--- src/rtl/uart_pkg.sv ---
// Shared UART definitions: frame geometry and receiver state encoding,
// common to the baud generator, receiver and transmitter.
package uart_pkg;

  localparam int UART_OVERSAMPLE = 16;
  localparam int UART_DATA_BITS  = 8;

  typedef enum logic [2:0] {
    IDLE  = 3'd0,
    START = 3'd1,
    DATA  = 3'd2,
    STOP  = 3'd3,
    BREAK = 3'd4
  } rx_state_t;

endpackage

--- src/rtl/sync_2ff.sv ---
// Two-flop synchronizer for a single asynchronous input; RESET_VAL sets the
// value both flops take while rst is asserted.
module sync_2ff #(
  parameter logic RESET_VAL = 1'b1
) (
  input  logic clk,
  input  logic rst,
  input  logic d,
  output logic q
);

  logic meta_r;
  logic sync_r;

  // Metastability filter: two stages, both held at RESET_VAL during reset
  always_ff @(posedge clk or posedge rst) begin
    if (rst) begin
      meta_r <= RESET_VAL;
      sync_r <= RESET_VAL;
    end else begin
      meta_r <= d;
      sync_r <= meta_r;
    end
  end

  assign q = sync_r;

endmodule

--- src/rtl/uart_rx.sv ---
// 8N1 UART receiver, oversampled on sample_enable ticks; delivers each good
// byte with a one-cycle rx_valid pulse and flags bad stop bits with frame_error.
module uart_rx
  import uart_pkg::*;
#(
  parameter int DATA_BITS  = UART_DATA_BITS,
  parameter int OVERSAMPLE = UART_OVERSAMPLE
) (
  input  logic                 clk,
  input  logic                 rst,
  input  logic                 sample_enable,
  input  logic                 rx,
  output logic [DATA_BITS-1:0] rx_data,
  output logic                 rx_valid,
  output logic                 frame_error
);

  localparam int TW = $clog2(OVERSAMPLE);
  localparam int BW = $clog2(DATA_BITS + 1);

  localparam logic [TW-1:0] MID_TICK  = TW'(OVERSAMPLE / 2 - 1);
  localparam logic [TW-1:0] LAST_TICK = TW'(OVERSAMPLE - 1);
  localparam logic [BW-1:0] LAST_BIT  = BW'(DATA_BITS - 1);

  logic                 rx_s;
  rx_state_t            state_r;
  rx_state_t            state_nxt_s;
  logic [TW-1:0]        tick_cnt_r;
  logic [BW-1:0]        bit_cnt_r;
  logic [DATA_BITS-1:0] shift_r;
  logic [DATA_BITS-1:0] rx_data_r;
  logic                 rx_valid_r;
  logic                 frame_error_r;
  logic                 mid_s;
  logic                 last_s;
  logic                 valid_nxt_s;
  logic                 ferr_nxt_s;

  sync_2ff #(
    .RESET_VAL(1'b1)
  ) u_rx_sync (
    .clk(clk),
    .rst(rst),
    .d  (rx),
    .q  (rx_s)
  );

  assign mid_s  = sample_enable && (tick_cnt_r == MID_TICK);
  assign last_s = sample_enable && (tick_cnt_r == LAST_TICK);

  // State register
  always_ff @(posedge clk or posedge rst) begin
    if (rst) begin
      state_r <= IDLE;
    end else begin
      state_r <= state_nxt_s;
    end
  end

  // Next-state logic; every transition is qualified by a tick
  always_comb begin
    state_nxt_s = state_r;
    case (state_r)
      IDLE: begin
        if (sample_enable && !rx_s) begin
          state_nxt_s = START;
        end else begin
          state_nxt_s = IDLE;
        end
      end
      START: begin
        if (mid_s) begin
          state_nxt_s = rx_s ? IDLE : DATA;
        end else begin
          state_nxt_s = START;
        end
      end
      DATA: begin
        if (last_s && (bit_cnt_r == LAST_BIT)) begin
          state_nxt_s = STOP;
        end else begin
          state_nxt_s = DATA;
        end
      end
      STOP: begin
        if (last_s) begin
          state_nxt_s = rx_s ? IDLE : BREAK;
        end else begin
          state_nxt_s = STOP;
        end
      end
      // A held-low line stays here so it is never mistaken for a new start bit
      BREAK: begin
        if (sample_enable && rx_s) begin
          state_nxt_s = IDLE;
        end else begin
          state_nxt_s = BREAK;
        end
      end
      default: begin
        state_nxt_s = IDLE;
      end
    endcase
  end

  // Output decode: stop-bit verdict, exclusive by construction on rx_s
  always_comb begin
    valid_nxt_s = 1'b0;
    ferr_nxt_s  = 1'b0;
    if ((state_r == STOP) && last_s) begin
      valid_nxt_s = rx_s;
      ferr_nxt_s  = !rx_s;
    end else begin
      valid_nxt_s = 1'b0;
      ferr_nxt_s  = 1'b0;
    end
  end

  // Bit-timing counters, shift register and delivered byte
  always_ff @(posedge clk or posedge rst) begin
    if (rst) begin
      tick_cnt_r <= '0;
      bit_cnt_r  <= '0;
      shift_r    <= '0;
      rx_data_r  <= '0;
    end else if (sample_enable) begin
      case (state_r)
        IDLE: begin
          tick_cnt_r <= '0;
        end
        START: begin
          if (tick_cnt_r == MID_TICK) begin
            tick_cnt_r <= '0;
            bit_cnt_r  <= '0;
          end else begin
            tick_cnt_r <= tick_cnt_r + TW'(1);
          end
        end
        DATA: begin
          if (tick_cnt_r == LAST_TICK) begin
            tick_cnt_r <= '0;
            bit_cnt_r  <= bit_cnt_r + BW'(1);
            shift_r    <= {rx_s, shift_r[DATA_BITS-1:1]};
          end else begin
            tick_cnt_r <= tick_cnt_r + TW'(1);
          end
        end
        STOP: begin
          if (tick_cnt_r == LAST_TICK) begin
            tick_cnt_r <= '0;
            if (rx_s) begin
              rx_data_r <= shift_r;
            end
          end else begin
            tick_cnt_r <= tick_cnt_r + TW'(1);
          end
        end
        BREAK: begin
          tick_cnt_r <= '0;
        end
        default: begin
          tick_cnt_r <= '0;
        end
      endcase
    end
  end

  // Result pulses last exactly one clk, independent of tick spacing
  always_ff @(posedge clk or posedge rst) begin
    if (rst) begin
      rx_valid_r    <= 1'b0;
      frame_error_r <= 1'b0;
    end else begin
      rx_valid_r    <= valid_nxt_s;
      frame_error_r <= ferr_nxt_s;
    end
  end

  assign rx_data     = rx_data_r;
  assign rx_valid    = rx_valid_r;
  assign frame_error = frame_error_r;

endmodule

--- config.mk ---
export PLATFORM = asap7
export DESIGN_NAME = uart_rx
export DESIGN_NICKNAME = d
export VERILOG_FILES = /design/src/rtl/uart_pkg.sv /design/src/rtl/sync_2ff.sv /design/src/rtl/uart_rx.sv
export SDC_FILE = /design/constraint.sdc
export NUM_CORES = 1
export LEC_CHECK = 0
export BUFFER_PORTS_ARGS = -buffer_cell BUFx2_ASAP7_75t_R
export CAP_MARGIN = 20
export CORE_MARGIN = 2
export CORE_UTILIZATION = 45
export CORNER = BC
export DETAILED_ROUTE_END_ITERATION = 8
export GPL_ROUTABILITY_DRIVEN = 0
export PLACE_DENSITY = 0.74
export REMOVE_ABC_BUFFERS = 1
export SYNTH_ARGS = -nofsm -noshare
export SYNTH_HDL_FRONTEND = slang
export SYNTH_SLANG_ARGS = --single-unit
--- constraint.sdc ---
# times in ps, capacitances in fF
create_clock -name clk -period 155 [get_ports clk]
set_input_delay 15.5 -clock clk [delete_from_list [all_inputs] [get_ports clk]]
set_output_delay 15.5 -clock clk [all_outputs]
set_load 3 [all_outputs]
Yosys cells after proc, flatten, opt, wreduce, memory -nomap -nowiden

Cells that the tools add are included.

Register bits: 31
Latch bits: 0
RAM bits: 0
Memory bits (read-only): 0
Output and inout bits: 10
Word-level logic and storage cells: 49
Memories: 0

Add/subtract/negate cells: 2
Multiply operators: 0
Div/mod/pow operators: 0
Order comparisons: 0
Eq/ne operators: 9
Shifts and indexed selects: 0
Multiplexer cells: 16
Bitwise gates (word level): 0
Reduce and logical (&&, ||, !) cells: 13

Operator list:

| cell                                                | count |
|---|---|
| two-way mux 4 bit                                   | 4 |
| case mux 4 bit (2 select lines)                     | 2 |
| case mux 3 bit (5 select lines)                     | 1 |
| two-way mux 3 bit                                   | 3 |
| adder 4 x 1 -> 4 bit, second input constant         | 2 |
| equality test 4 x 3 -> 1 bit, second input constant | 2 |
| AND reduction 4 bit                                 | 2 |
| equality test 3 x 2 -> 1 bit, second input constant | 2 |
| logical AND 1 bit                                   | 6 |
| equality test 4 bit, second input constant          | 1 |
| two-way mux 1 bit                                   | 4 |
| two-way mux 2 bit                                   | 2 |
| inequality test 2 bit, second input constant        | 2 |
| equality test 3 x 1 -> 1 bit, second input constant | 1 |
| equality test 3 bit, second input constant          | 1 |
| zero test 3 bit                                     | 1 |
| AND reduction 3 bit                                 | 1 |
| nonzero test 2 bit                                  | 1 |
| OR reduction 2 bit                                  | 1 |
| zero test 1 bit                                     | 1 |

Logic depth before layout (Yosys ltp)

Gate-level depths: netlist of the first run.

Word-level depth: 5
Depth in mapped cells: 5

Cells and area by module

Synthesis of the first run repeated with hierarchy kept, for this count alone.

Cell total of the unflattened synthesis: 145
Area total of the unflattened synthesis: 23.328 um2

By module, submodules not included:

| module   | times used | cells each | area an instance (um2) | seq. area each (um2) |
|---|---|---|---|---|
| uart_rx  | 1          | 139        | 22.307                 | 10.993 |
| sync_2ff | 1          | 6          | 1.021                  | 0.758 |

Worst setup path before layout of the first run

Ideal clock, no wire load.

Kind: reg-to-reg
Start: register tick_cnt_r[0]
End: register state_r[0]
Library setup time: 14.7 ps
Arrival time: 162.1 ps
Data required time: 140.3 ps
Slack: -21.7 ps
Cell stages (with the launch flop): 6
Clock period less this slack: 176.7 ps
Path through: DFFASRHQNx1 > OR3x2 > OR3x1 > BUFx6f > NOR2x2 > AO21x2

Longest elaborated chain between the ends: 5
Elaborated cells on any way between the ends: 9
Those cells by class: eq/ne (2); mux (4); reduce/logical (3)

RTL lines:

| item                                | line           | text |
|---|---|---|
| start, declared                     | uart_rx.sv:28  | `logic [TW-1:0] tick_cnt_r;` |
| start signal, assigned              | uart_rx.sv:136 | `tick_cnt_r <= tick_cnt_r + TW'(1);` |
| start signal, assigned              | uart_rx.sv:145 | `tick_cnt_r <= tick_cnt_r + TW'(1);` |
| start signal, assigned              | uart_rx.sv:155 | `tick_cnt_r <= tick_cnt_r + TW'(1);` |
| equality test 4 bit                 | uart_rx.sv:49  | `assign last_s = sample_enable && (tick_cnt_r == LAST_TICK);` |
| logical AND 1 bit                   | uart_rx.sv:49  |  |
| logical AND 1 bit                   | uart_rx.sv:79  | `if (last_s && (bit_cnt_r == LAST_BIT)) begin` |
| two-way mux 1 bit                   | uart_rx.sv:79  |  |
| case mux 3 bit (5 select lines) (*) | uart_rx.sv:63  | `case (state_r)` |
| net state_nxt_s[0]                  | uart_rx.sv:27  | `rx_state_t state_nxt_s;` |
| end signal, assigned                | uart_rx.sv:56  | `state_r <= state_nxt_s;` |
| end, declared                       | uart_rx.sv:26  | `rx_state_t state_r;` |

The timed path passes the listed nets; every way through them passes the cells marked *.
A chain may end at the register's enable or synchronous reset.

Worst setup path after layout of the first run

Start: register tick_cnt_r[2]
End: register shift_r[4]

Longest elaborated chain between the ends: 2

RTL lines:

| item                          | line           | text |
|---|---|---|
| equality test 4 bit           | uart_rx.sv:140 | `if (tick_cnt_r == LAST_TICK) begin` |
| AND reduction 3 bit (no line) | -              |  |
| end signal, assigned          | uart_rx.sv:143 | `shift_r <= {rx_s, shift_r[DATA_BITS-1:1]};` |
| end, declared                 | uart_rx.sv:30  | `logic [DATA_BITS-1:0] shift_r;` |

Every way passes these cells.

==> results of run 1 <==
## flip-flops by register name, indices dropped and copies added (netlist names)
| register | cells |
|---|---|
| shift_r | 8 |
| frame_error | 1 |
| tick_cnt_r | 4 |
| rx_valid | 1 |
| u_rx_sync.q | 1 |
| bit_cnt_r | 4 |
| state_r | 3 |
| rx_data | 8 |
| u_rx_sync.meta_r | 1 |
## cell families (layout without fill, tap and decap cells)
family / Yosys count / in the layout / share of synthesized area (%)
other cells: 1 / 31 / 0.199
flops: 31 / 31 / 53.5
buf+inv: 26 / 67 / 6.31
xor+xnor: 1 / 1 / 0.730
simple gates: 31 / 31 / 13.4
compound gates: 51 / 51 / 25.8
## layout by cell type, fill, tap and decap left out, types with 4 or more instances in the layout
master | Yosys | routed
TIEHIx1 | 1 | 31
BUFx2 | 3 | 25
INVx1 | 20 | 20
DFFASRHQNx1 | 31 | 31
AOI21x1 | 16 | 16
AO21x1 | 6 | 6
AND4x1 | 4 | 4
NOR2x1 | 5 | 4
OA21x2 | 18 | 18
BUFx6f | 1 | 6
AND3x1 | 5 | 5
AND2x2 | 6 | 5
BUFx3 | 1 | 13
## where the power goes
| group | total [uW] | switching [uW] | leakage [uW] | internal (uW) |
|---|---|---|---|---|
| Sequential | 333 | 31.8 | 0.00375 | 301 |
| Clock | 210 | 101 | 0.000565 | 109 |
| Combinational | 338 | 162 | 0.0119 | 176 |
## final timing paths
check                                                 from                          to  cells past startpoint
worst max-delay path             tick_cnt_r[2]$_DFFE_PP0P_      shift_r[4]$_DFFE_PP0P_                      5
worst min-delay path                                   rst   tick_cnt_r[3]$_DFFE_PP0P_                      4
worst max register to register   tick_cnt_r[2]$_DFFE_PP0P_      shift_r[4]$_DFFE_PP0P_                      5
worst min register to register  u_rx_sync.meta_r$_DFF_PP1_       u_rx_sync.q$_DFF_PP1_                      1
max in group asynchronous                              rst    bit_cnt_r[3]$_DFFE_PP0P_                      5
min in group clk                                        rx  u_rx_sync.meta_r$_DFF_PP1_                      4
## area by class of cell
| cell class | instances | share of cell area (%) |
|---|---|---|
| Tap cell | 50 | 5.09 |
| Clock buffer | 8 | 2.75 |
| Timing Repair Buffer | 38 | 11.9 |
| Tie cell | 31 | 4.73 |
| Inverter | 21 | 3.26 |
| Sequential cell | 31 | 41.0 |
| Multi-Input combinational cell | 83 | 31.3 |
## metal layers
layer	vias to the layer above	part of all wire (%)
M1	590	-
M2	901	35
M3	89	54
M4	9	8.5
M5	0	1.5
M6	0	0
M7	-	0
## worst max-delay path: cells and delay by family (launching register included)
kind                   cells  cell delay (ps)
and+or+nand+nor            2               59
AOI/OAI and AO/OA          2               27
DFF                        1               46
buffers and inverters      1               20
## stage by stage
step / hold slack (ps) / setup slack (ps) / total power (uW)
floorplan: 5.53 / -50.6 / 555
global placement: 16.8 / -3.15 / 646
detailed placement: 17.1 / -6.25 / 654
CTS: 0.539 / -10.1 / 865
global route: 7.08 / -13.5 / 908
finish: 9.74 / -11.2 / 881
## timing repair
item	4_1_cts	5_1_grt
hold buffers	5	1
resized for setup	4	4
gates cloned	1	1
endpoints found under the setup margin	24	24
pin swaps	4	1
endpoints found under the hold margin	7	1
setup buffers	0	1
==> flow_summary.toml, run 1 <==
[die]
start_util_pct = 47.1
fp.dieArea_um2 = 121
ios = 14
core_um2 = 46.7
dieHeight_um = 11.0
die_x_um = 11.0
num_rows = 25

[grt]
grt_use_m4_pct = 1.97
grt_pass1_vias = 1495
grt_usage_pct = 4.25
grt.m2_usage_pct = 8.56
grt_max_degree = 26
grt_pass1_wl_um = 676
gr-usage-m3_pct = 8.95
grt-busiest-layer = "M3"
grt_overflow_total = 0

[power]
vdd_drop_max_v = 0.00576
p_leak_uw = 0.0162
power_density_nw_per_um2 = 30800

[place]
dpl.hpwl_um = 297
dp.cells = 245
numPortBuffers = 13
place_area_um2 = 26.9

[layout]
fill_cells = 246
multi_input_area_um2 = 8.97
layout-drive-gt1-share_pct = 38.7
fin_area_um2 = 28.6
diodes = 0
syn_to_final_growth_pct = 30.5
final_util_pct = 61.4
final-seq-area_um2 = 11.8
finalNonFillerCells = 262
layout.nets = 215

[timing]
timing.final.ws_setup_ps = -11.2
final-hold-violation-count = 0
max_freq_mhz = 6020
tightest_slew_ps = 63.0
relSlewSlack_pct = 80.3
maxSlewViolCount = 0
finalCriticalPeriod_ps = 166
setup_violations = 21
rsz0062_at_grt = "yes"
fin_crit_sh_pct = 107
skew_ps = 3.42
setup-tns-final_ps = -173

[clock_network]
clock_latency_ps = 37
htreeDepth = 2
cts_tree = "done"
cts_max_path_buffers = 2
root_buffer = "BUFx2"
cts_buffers = 5
cts_sinks = 31
clk_pin_slew_ps = 20

[status]
violations = "setup timing"
outcome = "finished, violations left"

[critical_path]
cp_max_fo = 5
crit_type = "register to register"
cp_cell_sequence = "OR3x2 -> OR3x2 -> BUFx3 -> OA21x2 -> AOI21x1"
cp.required_ps = 178
critPathArrivalTime_ps = 190
cp-start-kind = "register"
slowest_delay_ps = 46
critPathSlowestCell = "DFFASRHQNx1"
cp-end-kind = "register"
cp_common_cell = "OR3x2"
r2r_slack_ps = -11

[synthesis]
yosysTopAreaCell = "DFFASRHQNx1"
synthTopCellsByCount = "DFFASRHQNx1, INVx1, OA21x2"
synth_ff_type = "DFFASRHQNx1"
synth-seq-area-share_pct = 53.5
avgSynthCellArea_um2 = 0.156
ys_types = 28
yosys_warnings = 1
syn-cell-area_um2 = 22.0
yosys.area.top_type_share_pct = 53.5
yosys-top-cells-area = "DFFASRHQNx1, AOI21x1, OA21x2, INVx1, AND2x2"
yosysMostFrequentCell = "DFFASRHQNx1"
synthCells = 141
ys_ff_latch = 31
synthArstFlopShare_pct = 100

[detailed_routing]
drt-initial-drc-count = 39
wl_m3_um = 217
num_vias = 1589
drt_wl_total_um = 401
wl_per_cell_um = 1.53
firstDrtPassIters = 2
dr_wl_m4_um = 34
antenna_left = 0
drc_errors = 0
via_per_inst = 6.06
wl_m2_um = 142

[flow_run]
maxCapViolCount = 0

[worst_hold_path]
min_path_type = "primary input to async pin"
Power figures use the tool's default switching activity.
==> run 2, diff against run 1 <==
- PLACE_DENSITY: 0.74 -> unset
- PLACE_DENSITY_LB_ADDON: unset -> 0.25
==> flow_summary.toml, run 2 (same netlist as run 1, synthesis figures left out) <==
[grt]
grt_overflow_total = 0
grt_max_degree = 21
grt_usage_pct = 4.07
grt_pass1_vias = 1451
grt_pass1_wl_um = 645

[detailed_routing]
firstDrtPassIters = 2
num_vias = 1561
drt-initial-drc-count = 38
drt_wl_total_um = 404
wl_per_cell_um = 1.54
drc_errors = 0
via_per_inst = 5.94
antenna_left = 0

[flow_run]
maxCapViolCount = 0

[critical_path]
path_delay_family = "simple AND/OR/NAND/NOR gates"
crit_type = "register to register"
cp_max_fo = 10
cp-end-kind = "register"
slowest_delay_ps = 45
cp_cell_sequence = "OR3x2 -> OR3x2 -> BUFx6f -> OA21x2 -> AOI21x1"
cp-start-kind = "register"
cp_common_cell = "OR3x2"
critPathSlowestCell = "DFFASRHQNx1"
critPathArrivalTime_ps = 185
path_buf_inv = 1
cp.required_ps = 178

[clock_network]
clk_pin_slew_ps = 20
clock_latency_ps = 36
cts_max_path_buffers = 2
cts_tree = "done"
cts_sinks = 31
root_buffer = "BUFx2"
cts_buffers = 5
htreeDepth = 2

[layout]
layout.nets = 216
diodes = 0
finalNonFillerCells = 263
final_util_pct = 61.4
layout-drive-gt1-share_pct = 38.5
layout_common_cells = "DFFASRHQNx1, TIEHIx1, BUFx2"
fill_cells = 254
final-seq-area_um2 = 11.8
multi_input_area_um2 = 8.85
syn_to_final_growth_pct = 30.5

[timing]
fin_crit_sh_pct = 105
final-hold-violation-count = 0
relSlewSlack_pct = 72.5
skew_ps = 2.90
tightest_slew_ps = 88.2
finalCriticalPeriod_ps = 162
rsz0062_at_grt = "yes"
timing.final.ws_setup_ps = -7.37
setup_violations = 19
maxSlewViolCount = 0
max_freq_mhz = 6160

[status]
violations = "setup timing"
outcome = "finished, violations left"

[die]
fp.dieArea_um2 = 121
core_um2 = 46.7
die_x_um = 11.0
ios = 14
dieHeight_um = 11.0
num_rows = 25
start_util_pct = 47.1

[place]
numPortBuffers = 13
post-place-ws_ps = -3.81
dp.cells = 247
dpl.hpwl_um = 299

[power]
p_leak_uw = 0.0165
vdd_drop_max_v = 0.00718
power_density_nw_per_um2 = 30600

[worst_hold_path]
min_path_type = "primary input to register"
## run 2: changes by cell type in the layout (fill, tap and decap cells not counted)
cell / before / now
BUFx8: 2 / 0
BUFx3: 13 / 15
BUFx12: 0 / 1
BUFx6f: 6 / 7
AND2x2: 5 / 6
BUFx2: 25 / 24
AND2x4: 1 / 0
NAND2x1: 1 / 2
NAND2x2: 1 / 0
## run 2: area by class of cell
class                   instances  share of cell area, %
clock buffers                   8                   2.59
inverters                      21                   3.26
multi-input cells              83                   30.9
flip-flops and latches         31                   41.0
well taps                      50                   5.09
tie cells                      31                   4.73
repair buffers                 39                   12.5
## run 2: report_power, final
group / internal, uW / total (uW) / switching (uW)
combinational: 185 / 345 / 159
clock: 103 / 203 / 99.5
sequential: 301 / 331 / 29.4
## run 2: path summary, 6_finish.rpt
kind                                            start                         to  slack, ps  cells after the start
setup / recovery            tick_cnt_r[0]$_DFFE_PP0P_     rx_data[6]$_DFFE_PP0P_         -7                      5
hold / removal                          sample_enable  tick_cnt_r[0]$_DFFE_PP0P_          2                      3
setup reg to reg            tick_cnt_r[0]$_DFFE_PP0P_     rx_data[6]$_DFFE_PP0P_         -7                      5
hold reg to reg            u_rx_sync.meta_r$_DFF_PP1_      u_rx_sync.q$_DFF_PP1_         32                      1
max in group asynchronous                         rst     rx_data[5]$_DFFE_PP0P_         93                      4
min in group asynchronous                         rst  tick_cnt_r[0]$_DFFE_PP0P_          7                      3
## run 2: through the flow
stage          power [uW]  cell area, um^2  setup TNS, ps  hold WS (ps)
2_1_floorplan         555             22.8           -786          5.53
3_3_place_gp          658             27.1          -9.56          16.9
3_5_place_dp          663             27.1          -58.2          17.0
4_1_cts               873             28.3          -93.1          1.54
5_1_grt               907             28.7           -220         0.102
6_report              878             28.7           -112          2.43
## run 2: layer usage
metal | wire length [um] | up-vias | track usage (%)
M2 | 155 | 889 | 8.26
M6 | 0 | 0 | 0
M4 | 30 | 9 | 1.74
M1 | - | 592 | -
M3 | 212 | 71 | 8.52
M7 | 0 | - | 0
M5 | 6 | 0 | 1.21
## run 2: timing repair
action / in CTS / in global routing
endpoints found under the setup margin: 22 / 24
gates cloned: 0 / 2
setup buffers: 1 / 1
pin swaps: 1 / 8
endpoints found under the hold margin: 11 / 0
resized for setup: 1 / 6
hold buffers: 4 / 0
## run 2: tightest hold or removal path, delay by kind of cell
| kind | cells | cell delay [ps] |
|---|---|---|
| AO/OA/AOI/OAI | 1 | 13 |
| AND/OR/NAND/NOR | 1 | 11 |
| buffers and inverters | 1 | 12 |
